## config.mk

```make
export PLATFORM = ihp-sg13g2
export DESIGN_NAME = rv_decompress
export DESIGN_NICKNAME = d
export VERILOG_FILES = /design/src/rtl/rv_pkg.sv /design/src/rtl/rv_rvc_expand.sv /design/src/rtl/rv_decompress.sv
export SDC_FILE = /design/constraint.sdc
export NUM_CORES = 1
export LEC_CHECK = 0
export BUFFER_PORTS_ARGS = -buffer_cell sg13g2_buf_2
export CAP_MARGIN = 40
export CORE_MARGIN = 18
export CORE_UTILIZATION = 50
export CTS_CLUSTER_DIAMETER = 200
export DETAILED_ROUTE_END_ITERATION = 8
export GPL_TIMING_DRIVEN = 1
export HOLD_SLACK_MARGIN = 0.1
export MAX_ROUTING_LAYER = Metal4
export PLACE_DENSITY = 0.83
export SETUP_SLACK_MARGIN = 0.4
export SLEW_MARGIN = 30
export SYNTH_ARGS = -nofsm -noshare
export SYNTH_HDL_FRONTEND = slang
export SYNTH_SLANG_ARGS = --single-unit
export TNS_END_PERCENT = 1
```

## constraint.sdc

```tcl
create_clock -name i_clk -period 2.2 [get_ports i_clk]
set_input_delay 0.44 -clock i_clk [delete_from_list [all_inputs] [get_ports i_clk]]
set_output_delay 0.44 -clock i_clk [all_outputs]
set_load 0.01 [all_outputs]
```

## src/rtl/rv_pkg.sv

```systemverilog
// Shared RV32I opcode constants and RVC quadrant / funct3 codes used by the
// instruction decompression stage.
package rv_pkg;

  // RV32I major opcodes
  localparam logic [6:0] OP_LOAD   = 7'b0000011;
  localparam logic [6:0] OP_STORE  = 7'b0100011;
  localparam logic [6:0] OP_IMM    = 7'b0010011;
  localparam logic [6:0] OP_OP     = 7'b0110011;
  localparam logic [6:0] OP_LUI    = 7'b0110111;
  localparam logic [6:0] OP_BRANCH = 7'b1100011;
  localparam logic [6:0] OP_JAL    = 7'b1101111;
  localparam logic [6:0] OP_JALR   = 7'b1100111;
  localparam logic [6:0] OP_SYSTEM = 7'b1110011;

  // RVC quadrants (instruction bits [1:0])
  localparam logic [1:0] Q0 = 2'b00;
  localparam logic [1:0] Q1 = 2'b01;
  localparam logic [1:0] Q2 = 2'b10;

  // RVC funct3 (instruction bits [15:13]) per quadrant
  localparam logic [2:0] C0_ADDI4SPN = 3'b000;
  localparam logic [2:0] C0_LW       = 3'b010;
  localparam logic [2:0] C0_SW       = 3'b110;
  localparam logic [2:0] C1_ADDI     = 3'b000;
  localparam logic [2:0] C1_JAL      = 3'b001;
  localparam logic [2:0] C1_LI       = 3'b010;
  localparam logic [2:0] C1_LUI      = 3'b011;
  localparam logic [2:0] C1_ALU      = 3'b100;
  localparam logic [2:0] C1_J        = 3'b101;
  localparam logic [2:0] C1_BEQZ     = 3'b110;
  localparam logic [2:0] C1_BNEZ     = 3'b111;
  localparam logic [2:0] C2_SLLI     = 3'b000;
  localparam logic [2:0] C2_LWSP     = 3'b010;
  localparam logic [2:0] C2_JR       = 3'b100;
  localparam logic [2:0] C2_SWSP     = 3'b110;

  // Compressed 3-bit register field -> x8..x15
  function automatic logic [4:0] creg(input logic [2:0] r);
    return {2'b01, r};
  endfunction

endpackage

```

## src/rtl/rv_rvc_expand.sv

```systemverilog
// Purely combinational RV32C -> RV32I expander. Illegal or unsupported
// encodings raise o_illegal and return the raw halfword zero-extended.
module rv_rvc_expand
  import rv_pkg::*;
(
  input  logic [15:0] i_instr,
  output logic [31:0] o_instr,
  output logic        o_illegal
);

  logic [2:0]  f3;
  logic [4:0]  rd;
  logic [4:0]  rs2;
  logic [4:0]  p97;
  logic [4:0]  p42;
  logic [11:0] imm6_sx;
  logic [10:1] jofs;
  logic        imm6_zero;

  assign f3        = i_instr[15:13];
  assign rd        = i_instr[11:7];
  assign rs2       = i_instr[6:2];
  assign p97       = creg(i_instr[9:7]);
  assign p42       = creg(i_instr[4:2]);
  assign imm6_sx   = {{7{i_instr[12]}}, i_instr[6:2]};
  assign imm6_zero = ({i_instr[12], i_instr[6:2]} == 6'd0);
  // C.J / C.JAL offset[10:1] unscrambled from the RVC jump format
  assign jofs      = {i_instr[8], i_instr[10:9], i_instr[6], i_instr[7],
                      i_instr[2], i_instr[11], i_instr[5:3]};

  // Decode quadrant/funct3 and assemble the equivalent 32-bit word
  always_comb begin
    o_instr   = 32'h0;
    o_illegal = 1'b0;
    case (i_instr[1:0])
      Q0: begin
        case (f3)
          C0_ADDI4SPN: begin
            o_instr   = {2'b00, i_instr[10:7], i_instr[12:11], i_instr[5], i_instr[6],
                         2'b00, 5'd2, 3'b000, p42, OP_IMM};
            o_illegal = (i_instr[12:5] == 8'h00);
          end
          C0_LW:   o_instr = {5'b0, i_instr[5], i_instr[12:10], i_instr[6], 2'b00,
                              p97, 3'b010, p42, OP_LOAD};
          C0_SW:   o_instr = {5'b0, i_instr[5], i_instr[12], p42, p97, 3'b010,
                              i_instr[11:10], i_instr[6], 2'b00, OP_STORE};
          default: o_illegal = 1'b1;
        endcase
      end
      Q1: begin
        case (f3)
          C1_ADDI: o_instr = {imm6_sx, rd, 3'b000, rd, OP_IMM};
          C1_JAL:  o_instr = {i_instr[12], jofs, i_instr[12], {8{i_instr[12]}}, 5'd1, OP_JAL};
          C1_J:    o_instr = {i_instr[12], jofs, i_instr[12], {8{i_instr[12]}}, 5'd0, OP_JAL};
          C1_LI:   o_instr = {imm6_sx, 5'd0, 3'b000, rd, OP_IMM};
          C1_LUI: begin
            o_illegal = imm6_zero;
            if (rd == 5'd2) begin
              o_instr = {{3{i_instr[12]}}, i_instr[4:3], i_instr[5], i_instr[2], i_instr[6],
                         4'b0000, 5'd2, 3'b000, 5'd2, OP_IMM};
            end else begin
              o_instr = {{15{i_instr[12]}}, i_instr[6:2], rd, OP_LUI};
            end
          end
          C1_ALU: begin
            case (i_instr[11:10])
              2'b00: begin
                o_instr   = {6'b000000, i_instr[12], i_instr[6:2], p97, 3'b101, p97, OP_IMM};
                o_illegal = i_instr[12];
              end
              2'b01: begin
                o_instr   = {6'b010000, i_instr[12], i_instr[6:2], p97, 3'b101, p97, OP_IMM};
                o_illegal = i_instr[12];
              end
              2'b10: o_instr = {imm6_sx, p97, 3'b111, p97, OP_IMM};
              default: begin
                // funct3=100 with bit 12 set is reserved on RV32
                o_illegal = i_instr[12];
                case (i_instr[6:5])
                  2'b00:   o_instr = {7'b0100000, p42, p97, 3'b000, p97, OP_OP};
                  2'b01:   o_instr = {7'b0000000, p42, p97, 3'b100, p97, OP_OP};
                  2'b10:   o_instr = {7'b0000000, p42, p97, 3'b110, p97, OP_OP};
                  default: o_instr = {7'b0000000, p42, p97, 3'b111, p97, OP_OP};
                endcase
              end
            endcase
          end
          // C.BEQZ/C.BNEZ differ only in bit 13, which becomes funct3[0]
          default: o_instr = {{4{i_instr[12]}}, i_instr[6:5], i_instr[2], 5'd0, p97,
                              2'b00, i_instr[13], i_instr[11:10], i_instr[4:3],
                              i_instr[12], OP_BRANCH};
        endcase
      end
      Q2: begin
        case (f3)
          C2_SLLI: begin
            o_instr   = {6'b000000, i_instr[12], rs2, rd, 3'b001, rd, OP_IMM};
            o_illegal = i_instr[12];
          end
          C2_LWSP: begin
            o_instr   = {4'b0000, i_instr[3:2], i_instr[12], i_instr[6:4], 2'b00,
                         5'd2, 3'b010, rd, OP_LOAD};
            o_illegal = (rd == 5'd0);
          end
          C2_JR: begin
            if (!i_instr[12]) begin
              if (rs2 == 5'd0) begin
                o_instr   = {12'h000, rd, 3'b000, 5'd0, OP_JALR};
                o_illegal = (rd == 5'd0);
              end else begin
                o_instr = {7'b0000000, rs2, 5'd0, 3'b000, rd, OP_OP};
              end
            end else if (rs2 == 5'd0) begin
              if (rd == 5'd0) o_instr = {12'h001, 5'd0, 3'b000, 5'd0, OP_SYSTEM};
              else            o_instr = {12'h000, rd, 3'b000, 5'd1, OP_JALR};
            end else begin
              o_instr = {7'b0000000, rs2, rd, 3'b000, rd, OP_OP};
            end
          end
          C2_SWSP: o_instr = {4'b0000, i_instr[8:7], i_instr[12], rs2, 5'd2, 3'b010,
                              i_instr[11:9], 2'b00, OP_STORE};
          default: o_illegal = 1'b1;
        endcase
      end
      default: o_illegal = 1'b1;
    endcase
    if (o_illegal) o_instr = {16'h0000, i_instr};
  end

endmodule

```

## src/rtl/rv_decompress.sv

```systemverilog
// Decompress stage between fetch and decode: expands RVC encodings, flags
// illegal words and registers the result behind a valid/stall handshake.
module rv_decompress
  import rv_pkg::*;
#(
  parameter int IADDR_SPACE_BITS = 16,
  parameter int EXTENSION_C      = 1
) (
  input  logic                          i_clk,
  input  logic                          i_reset,
  input  logic                          i_flush,
  input  logic                          i_ready,
  input  logic [31:0]                   i_instruction,
  input  logic [IADDR_SPACE_BITS-1:1]   i_pc,
  input  logic [IADDR_SPACE_BITS-1:1]   i_pc_next,
  output logic                          o_fetch_stall,
  input  logic                          i_stall,
  output logic                          o_valid,
  output logic [31:0]                   o_instruction,
  output logic [IADDR_SPACE_BITS-1:1]   o_pc,
  output logic [IADDR_SPACE_BITS-1:1]   o_pc_next,
  output logic                          o_compressed,
  output logic                          o_illegal
);

  logic                        is_c;
  logic [31:0]                 exp_instr;
  logic                        exp_ill;
  logic [31:0]                 dec_instr;
  logic                        dec_ill;
  logic                        load;

  logic                        valid_d, valid_q;
  logic [31:0]                 instr_d, instr_q;
  logic [IADDR_SPACE_BITS-1:1] pc_d, pc_q;
  logic [IADDR_SPACE_BITS-1:1] pc_next_d, pc_next_q;
  logic                        comp_d, comp_q;
  logic                        ill_d, ill_q;

  rv_rvc_expand u_expand (
    .i_instr   (i_instruction[15:0]),
    .o_instr   (exp_instr),
    .o_illegal (exp_ill)
  );

  assign is_c          = (i_instruction[1:0] != 2'b11);
  assign o_fetch_stall = i_reset | i_flush | (valid_q & i_stall);
  assign load          = !o_fetch_stall;

  // Select passthrough, expanded or rejected word
  always_comb begin
    dec_instr = i_instruction;
    dec_ill   = (i_instruction[6:2] == 5'b11111);
    if (is_c) begin
      if (EXTENSION_C != 0) begin
        dec_instr = exp_instr;
        dec_ill   = exp_ill;
      end else begin
        dec_instr = {16'h0000, i_instruction[15:0]};
        dec_ill   = 1'b1;
      end
    end
  end

  // Next-state for the output register: load, flush-drop or hold
  always_comb begin
    valid_d   = valid_q;
    instr_d   = instr_q;
    pc_d      = pc_q;
    pc_next_d = pc_next_q;
    comp_d    = comp_q;
    ill_d     = ill_q;
    if (load) begin
      valid_d   = i_ready;
      instr_d   = dec_instr;
      pc_d      = i_pc;
      pc_next_d = i_pc_next;
      comp_d    = is_c;
      ill_d     = dec_ill;
    end else if (i_flush) begin
      valid_d   = 1'b0;
    end
  end

  // Output register with synchronous reset to a NOP
  always_ff @(posedge i_clk) begin
    if (i_reset) begin
      valid_q   <= 1'b0;
      instr_q   <= 32'h0000_0013;
      pc_q      <= '0;
      pc_next_q <= '0;
      comp_q    <= 1'b0;
      ill_q     <= 1'b0;
    end else begin
      valid_q   <= valid_d;
      instr_q   <= instr_d;
      pc_q      <= pc_d;
      pc_next_q <= pc_next_d;
      comp_q    <= comp_d;
      ill_q     <= ill_d;
    end
  end

  assign o_valid       = valid_q;
  assign o_instruction = instr_q;
  assign o_pc          = pc_q;
  assign o_pc_next     = pc_next_q;
  assign o_compressed  = comp_q;
  assign o_illegal     = ill_q;

endmodule

```

==> results.cfg, run 1 <==
[status]
outcome = complete, but fails checks
violations = fanout limit

[power_and_ir_drop]
finalPower_mw = 3.14
pwr_density_cell_nw_per_um2 = 305
p_leak_nw = 384
irDropWorstVdd_v = 0.00947

[synth]
syn_area_um2 = 8040
yosys_warnings = 1
synth_area_per_cell_um2 = 13.4
synth_cell_types = 32
synth_top_cell_area_share = 0.396
yosys.area.top_type = dfrbpq_1
synth-seq-area-share = 0.396
synth.ff_latch_count = 65
synth.top_cells.by_area = dfrbpq_1, o21ai_1, nand2_1, a21oi_1, buf_1
synth_cells = 601

[grt]
grt_usage = 0.161
grt_first_pass_wirelength_mm = 35.0
antenna_found_initial = 0
first_global_vias = 5118
grt_max_degree = 17
grt_overflow = 0

[sta]
hold_viol = 0
max_slew_margin = 0.809
setup_viol = 0
period_needed_ns = 1.75
slew_viol_final = 0
layout_setup_ws_ns = 0.449
holdWs_ns = 0.272
drv_fanout = 1
clock.fmax_mhz = 571
skew_ns = 0.00828
rsz0062_at_grt = false
worst_slew_pin_slew_ns = 0.478
fin_crit_sh = 0.796
finalSetupTns_ns = 0

[route]
dr.pass1.iters = 6
wl_mm = 23.2
wire_per_inst_um = 27.2
route.detailed.drc = 0
postRouteAntennaNets = 0
drtIter0Drc = 420
routed_via_density = 6.22
via_count = 5316

[clock_network]
cts.sinks = 65
root_buffer = buf_4
clk_latency_ns = 0.33
cts_resized = 0
holdBufCountCts = 0
numCtsBuffers = 17
clk_pin_slew_worst_paths_ns = 0.03
tritoncts = done
clockBufferDepth = 2
htreeDepth = 4

[critical_path]
cp.arrival_ns = 1.93
crit_family = buffers and inverters
cpMaxStageDelayCell = a221oi_1
slowest_delay_ns = 0.30
path_max_fanout = 8
startpoint_type = input port
crit_chain = buf_2, buf_1, nor2_2, nand4_1, a221oi_1, nor4_2, buf_2, buf_1, buf_1, a221oi_1
required_ns = 2.38
endpoint_kind = flop
crit_top_cell = buf_1
crit_type = in -> reg
critPathBufInv = 5

[die]
fp.coreArea_um2 = 15700
start_util = 0.510
taps = 0
ios = 133
row_count = 33
dieArea_um2 = 26500
die_h_um = 163
die_w_um = 163

[job]
maxCapViolCount = 0

[final_layout]
final_area_um2 = 10300
drive_gt1_frac = 0.190
syn_to_final_growth_pct = 27.9
final_nets = 908
n_antenna_cell = 0
seq_area_um2 = 3180
multi_input_area_um2 = 4230
fill_cells = 879

[placement]
numPortBuffers = 132
dp_hpwl_mm = 18.7
place_area_um2 = 9770
place_congestion = 0.759
dp_slack_ns = 0.171

[worst_hold_path]
min_path_type = in -> reg
where the power goes:
| group | total [mW] | switching, mW | internal (mW) |
|---|---|---|---|
| registers | 1.72 | 0.0268 | 1.70 |
| logic | 0.475 | 0.293 | 0.181 |
| clock network | 0.938 | 0.370 | 0.567 |
stage by stage:
| step | std cells | util |
|---|---|---|
| finish | 854 | 0.653 |
| global route | 854 | 0.653 |
| CTS | 850 | 0.651 |
| detailed placement | 818 | 0.621 |
| global placement | 818 | 0.621 |
| floorplan | 665 | - |
kinds of logic (layout without fill, tap and decap cells):
family | count (synthesis) | in the layout | synth area share
buffers and inverters | 76 | 265 | 0.0763
and+or+nand+nor | 271 | 271 | 0.293
DFF | 65 | 65 | 0.396
other | 1 | 65 | 0.000903
muxes | 5 | 5 | 0.0113
AOI/OAI and AO/OA | 183 | 183 | 0.223
state kept, by name (all words and copies together), names as in the netlist:
name	count
o_pc_next	15
o_pc	15
o_compressed	1
o_illegal	1
o_valid	1
o_instruction	32
path summary, 6_finish.rpt:
kind / from / to / slack [ns] / cells after the start
max: i_instruction[14] / o_instruction[13] / 0.45 / 10
min: i_pc_next[6] / o_pc_next[6] / 0.27 / 3
max reg2reg: o_valid / o_pc[3] / 0.86 / 8
min reg2reg: o_compressed / o_compressed / 0.29 / 2
layer usage:
layer	GRT usage	routed length [um]	up-vias	share of wire
Metal2	0.285	10700	2405	0.46
Metal1	-	-	2568	-
Metal3	0.181	10400	343	0.45
Metal5	-	0	-	0
Metal4	0.00948	2190	0	0.094
worst reg2reg max path, stage by stage, from the launching register on:
cell      delay (ns)
dfrbpq_1        0.18
nand2_1         0.05
and2_1          0.13
buf_2           0.14
buf_1           0.19
buf_1           0.20
buf_1           0.18
nand2_1         0.09
o21ai_1         0.05
area by class of cell:
class | count | area share
tie cells | 65 | 0.0459
flip-flops and latches | 65 | 0.310
clock inverters | 15 | 0.00794
multi-input cells | 459 | 0.412
clock buffers | 17 | 0.0381
repair buffers | 220 | 0.180
inverters | 13 | 0.00688
cell usage after synthesis (all sizes together):
master  number
nand2      106
o21ai       92
dfrbpq      65
buf         63
a21oi       49
nor2        33
nand3       32
a22oi       23
and2        21
nor3        21
inv         13
nand2b      13
a221oi      11
nor2b        9
a21o         8
nand4        8
or2          8
nor4         7
mux2         5
and3         4
or3          4
and4         2
or4          2
nand3b       1
tiehi        1
cell usage in the layout (no fill, tap or decap), types with 2 or more instances in the layout:
cell type  synthesis  routed
buf_2              5     137
nand2_1          106     106
o21ai_1           92      92
buf_1             50      83
dfrbpq_1          65      65
tiehi              1      65
a21oi_1           49      49
nor2_1            32      32
nand3_1           32      32
inv_1             13      28
a22oi_1           23      23
and2_1            21      21
nor3_1            18      18
buf_8              2      16
nand2b_1          12      12
a221oi_1          11      11
nor2b_1            9       9
or2_1              8       8
nand4_1            8       8
a21o_1             8       8
mux2_1             5       5
or3_1              4       4
and3_1             4       4
nor4_1             4       4
nor4_2             3       3
nor3_2             3       3
or4_1              2       2
and4_1             2       2
repair_timing:
action | 4_1_cts | 5_1_grt
hold endpoints to repair | 0 | 0
endpoints found under the setup margin | 0 | 1
setup buffers | 0 | 4
No activity file was read; power rests on OpenSTA's default activity.
==> inputs of run 2 (changes only) <==
==> constraint.sdc (replaced) <==
create_clock -name i_clk -period 1.8 [get_ports i_clk]
set_input_delay 0.36 -clock i_clk [delete_from_list [all_inputs] [get_ports i_clk]]
set_output_delay 0.36 -clock i_clk [all_outputs]
set_load 0.01 [all_outputs]
==> results.cfg, run 2 (synthesis gave the netlist of run 1 again) <==
[die]
taps = 0
fp.coreArea_um2 = 15700
row_count = 33
start_util = 0.510
dieArea_um2 = 26500
die_w_um = 163
die_h_um = 163
ios = 133

[final_layout]
drive_gt1_frac = 0.204
largest_reg_flops = 32
fill_cells = 822
n_antenna_cell = 0
final_area_um2 = 10400
final_cell_mix = buf_2, nand2_1, o21ai_1
final_common_cell = buf_2
multi_input_area_um2 = 4260
seq_area_um2 = 3180
final_nets = 921
syn_to_final_growth_pct = 30.0

[route]
dr.pass1.iters = 5
wl_mm = 24.0
drtIter0Drc = 518
via_count = 5447
routed_via_density = 6.28
wire_per_inst_um = 27.7
route.detailed.drc = 0
postRouteAntennaNets = 0

[sta]
rsz0062_at_grt = true
slew_viol_final = 0
fin_crit_sh = 0.771
skew_ns = 0.00346
worst_slew_pin_slew_ns = 0.408
max_slew_margin = 0.837
period_needed_ns = 1.39
drv_fanout = 1
clock.fmax_mhz = 721
finalSetupTns_ns = 0
hold_viol = 0
setup_viol = 0

[status]
outcome = complete, but fails checks
violations = fanout limit

[clock_network]
clockBufferDepth = 2
holdBufCountCts = 0
clk_pin_slew_worst_paths_ns = 0.03
htreeDepth = 4
clk_latency_ns = 0.33
numCtsBuffers = 17
cts.sinks = 65
tritoncts = done
root_buffer = buf_4

[critical_path]
crit_top_cell = a21oi_1
crit_chain = buf_2, nor4_2, a21oi_1, buf_8, o21ai_1, a21oi_1, nor4_1, nor3_1
cp.arrival_ns = 1.59
required_ns = 2.01
cpMaxStageDelayCell = a21oi_1
path_max_fanout = 6
startpoint_type = input port
endpoint_kind = flop
crit_type = in -> reg
crit_family = compound AO/OA/AOI/OAI gates
critPathBufInv = 2
slowest_delay_ns = 0.31

[placement]
place_congestion = 0.742
dp_hpwl_mm = 19.3
numPortBuffers = 132
place_area_um2 = 9920

[grt]
grt_usage = 0.168
grt_first_pass_wirelength_mm = 36.3
grt_max_degree = 17
first_global_vias = 5308
antenna_found_initial = 0
grt_overflow = 0

[power_and_ir_drop]
pwr_density_cell_nw_per_um2 = 369
irDropWorstVdd_v = 0.0271
p_leak_nw = 389

[worst_hold_path]
min_path_type = in -> reg

[job]
maxCapViolCount = 0
[run 2: where the power goes]
| part | switching, mW | internal, mW |
|---|---|---|
| logic | 0.362 | 0.231 |
| registers | 0.0339 | 2.07 |
| clock network | 0.455 | 0.694 |
[run 2: area by class of cell]
type	count	share of cell area
Tie cell	65	0.0452
Sequential cell	65	0.305
Multi-Input combinational cell	459	0.407
Clock inverter	15	0.00782
Clock buffer	17	0.0375
Inverter	13	0.00677
Timing Repair Buffer	233	0.191
[run 2: worst reg2reg max path, delay by kind of cell (launching register included)]
family	cells	stage delay, ns
compound gates	1	0.07
flops	1	0.18
simple gates	3	0.27
buf+inv	3	0.53
[run 2: final timing paths]
| path | from | endpoint | slack, ns | cells after the start |
|---|---|---|---|---|
| setup / recovery | i_instruction[9] | o_instruction[5] | 0.41 | 8 |
| hold reg to reg | o_pc[15] | o_pc[15] | 0.29 | 2 |
| hold / removal | i_pc[15] | o_pc[15] | 0.19 | 3 |
| setup reg to reg | o_valid | o_pc[8] | 0.60 | 7 |
[run 2: layer usage]
metal	up-vias	wire, um	share of wire	track usage
Metal5	-	0	0	-
Metal3	361	10500	0.44	0.185
Metal4	0	2190	0.091	0.0148
Metal1	2592	-	-	-
Metal2	2494	11400	0.47	0.299
[run 2: through the flow]
| stage | util | instances | hold slack (ns) | setup slack, ns | power [mW] |
|---|---|---|---|---|---|
| after floorplan | - | 665 | 0.291 | 0.279 | 2.44 |
| final | 0.663 | 867 | 0.187 | 0.413 | 3.85 |
| after detailed placement | 0.630 | 832 | 0.282 | -0.0409 | 2.70 |
| after global placement | 0.630 | 832 | 0.277 | -0.00999 | 2.68 |
| after CTS | 0.660 | 864 | 0.173 | 0.320 | 3.84 |
| after global routing | 0.663 | 867 | 0.162 | 0.352 | 3.99 |
[run 2: timing repair]
action | CTS | global route
setup endpoints to repair | 18 | 28
pin swaps | 0 | 4
setup buffers | 0 | 3
resized for setup | 1 | 9
==> inputs of run 3 (changes only) <==
--- a/config.mk
+++ b/config.mk
@@ -8,13 +8,13 @@
 export BUFFER_PORTS_ARGS = -buffer_cell sg13g2_buf_2
 export CAP_MARGIN = 40
 export CORE_MARGIN = 18
-export CORE_UTILIZATION = 50
+export CORE_UTILIZATION = 49
 export CTS_CLUSTER_DIAMETER = 200
 export DETAILED_ROUTE_END_ITERATION = 8
 export GPL_TIMING_DRIVEN = 1
 export HOLD_SLACK_MARGIN = 0.1
 export MAX_ROUTING_LAYER = Metal4
-export PLACE_DENSITY = 0.83
+export PLACE_DENSITY = 0.85
 export SETUP_SLACK_MARGIN = 0.4
 export SLEW_MARGIN = 30
 export SYNTH_ARGS = -nofsm -noshare
==> constraint.sdc (replaced) <==
create_clock -name i_clk -period 1.25 [get_ports i_clk]
set_input_delay 0.25 -clock i_clk [delete_from_list [all_inputs] [get_ports i_clk]]
set_output_delay 0.25 -clock i_clk [all_outputs]
set_load 0.01 [all_outputs]
==> results.cfg, run 3 (synthesis gave the netlist of run 1 again) <==
[critical_path]
startpoint_type = input port
crit_type = in -> reg
cpMaxStageDelayCell = nor4_2
crit_chain = buf_16, nor4_2, buf_2, buf_1, and2_2, a22oi_1, o21ai_1, a221oi_1, o21ai_1
crit_top_cell = o21ai_1
cp.arrival_ns = 1.40
endpoint_kind = flop
path_max_fanout = 5
slowest_delay_ns = 0.25
required_ns = 1.44

[die]
row_count = 33
start_util = 0.505
die_w_um = 164
dieArea_um2 = 26900
taps = 0
ios = 133
fp.coreArea_um2 = 15900
die_h_um = 164

[sta]
max_slew_margin = 0.899
setup_viol = 0
clock.fmax_mhz = 827
layout_setup_ws_ns = 0.0407
hold_viol = 0
slew_viol_final = 0
fin_crit_sh = 0.967
drv_fanout = 1
holdWs_ns = 0.128
worst_slew_pin_slew_ns = 0.254
finalSetupTns_ns = 0
skew_ns = 0.00527
period_needed_ns = 1.21
rsz0062_at_grt = true

[grt]
grt_first_pass_wirelength_mm = 41.3
grt_usage = 0.192
first_global_vias = 5803
grt_max_degree = 17
grt_overflow = 0
antenna_found_initial = 0

[final_layout]
final_common_cell = buf_2
syn_to_final_growth_pct = 48.2
final_cell_mix = buf_2, buf_1, nand2_1
n_antenna_cell = 0
largest_reg_flops = 32
final_area_um2 = 11900
drive_gt1_frac = 0.235
final_nets = 1040

[placement]
numPortBuffers = 132
place_area_um2 = 10700
place_congestion = 0.752
dp_hpwl_mm = 20.8
dp_slack_ns = -0.324

[clock_network]
tritoncts = done
clk_latency_ns = 0.33
cts.sinks = 65
numCtsBuffers = 17
htreeDepth = 4
root_buffer = buf_4
clk_pin_slew_worst_paths_ns = 0.03
clockBufferDepth = 2

[job]
maxCapViolCount = 0

[route]
route.detailed.drc = 0
via_count = 6231
wire_per_inst_um = 28.5
wl_mm = 28.1
postRouteAntennaNets = 0
routed_via_density = 6.32
drtIter0Drc = 726
dr.pass1.iters = 4

[power_and_ir_drop]
finalPower_mw = 5.78
pwr_density_cell_nw_per_um2 = 485
irDropWorstVdd_v = 0.0161
p_leak_nw = 341

[status]
violations = fanout limit
outcome = complete, but fails checks

[worst_hold_path]
min_path_type = in -> reg
-- run 3: cell types whose count changed in the layout (fill, tap and decap cells not counted), moves of 2 or more --
cell | previous run | this run
a21oi_1 | 48 | 45
a21oi_2 | 1 | 4
buf_1 | 87 | 133
buf_2 | 143 | 167
buf_4 | 2 | 14
buf_8 | 18 | 27
dlygate4sd3_1 | 0 | 27
inv_1 | 28 | 26
nor2_1 | 32 | 30
nor2_2 | 1 | 3
-- run 3: layer usage --
metal | part of all wire | vias up | GRT usage | wire, um
Metal4 | 0.11 | 0 | 0.0116 | 2980
Metal2 | 0.49 | 2885 | 0.373 | 13800
Metal1 | - | 2841 | - | -
Metal3 | 0.40 | 505 | 0.193 | 11300
Metal5 | 0 | - | - | 0
-- run 3: cell type report --
type	count	area, um2
sequential	65	3190
tie	65	472
inverter	13	78.0
multi-input combinational	459	4290
fill	718	4020
timing repair buffer	352	3410
clock inverter	15	81.6
clock buffer	17	392
-- run 3: metrics by stage --
step	instances	util
floorplan	665	-
global placement	919	0.673
detailed placement	919	0.673
CTS	984	0.744
global route	986	0.748
finish	986	0.748
-- run 3: final timing paths --
kind / slack (ns) / depth (start not counted) / startpoint / to
worst max-delay path: 0.04 / 9 / i_instruction[7] / o_instruction[24]
worst min register to register: 0.29 / 2 / o_instruction[29] / o_instruction[29]
worst max register to register: 0.11 / 8 / o_valid / o_pc[11]
worst min-delay path: 0.13 / 3 / i_pc[8] / o_pc[8]
-- run 3: where the power goes --
part | internal (mW) | switching [mW]
Sequential | 2.99 | 0.0580
Combinational | 0.473 | 0.589
Clock | 0.999 | 0.674
Total | 4.46 | 1.32
-- run 3: timing repair --
item,CTS,global route
resized for setup,29,7
setup buffers,7,1
hold endpoints to repair,26,1
hold buffers,26,1
endpoints found under the setup margin,129,130
pin swaps,11,5
-- run 3: critical path, delay by kind of cell --
| kind | cells | cell delay [ns] |
|---|---|---|
| buffers and inverters | 3 | 0.30 |
| AO/OA/AOI/OAI | 4 | 0.46 |
| AND/OR/NAND/NOR | 2 | 0.38 |
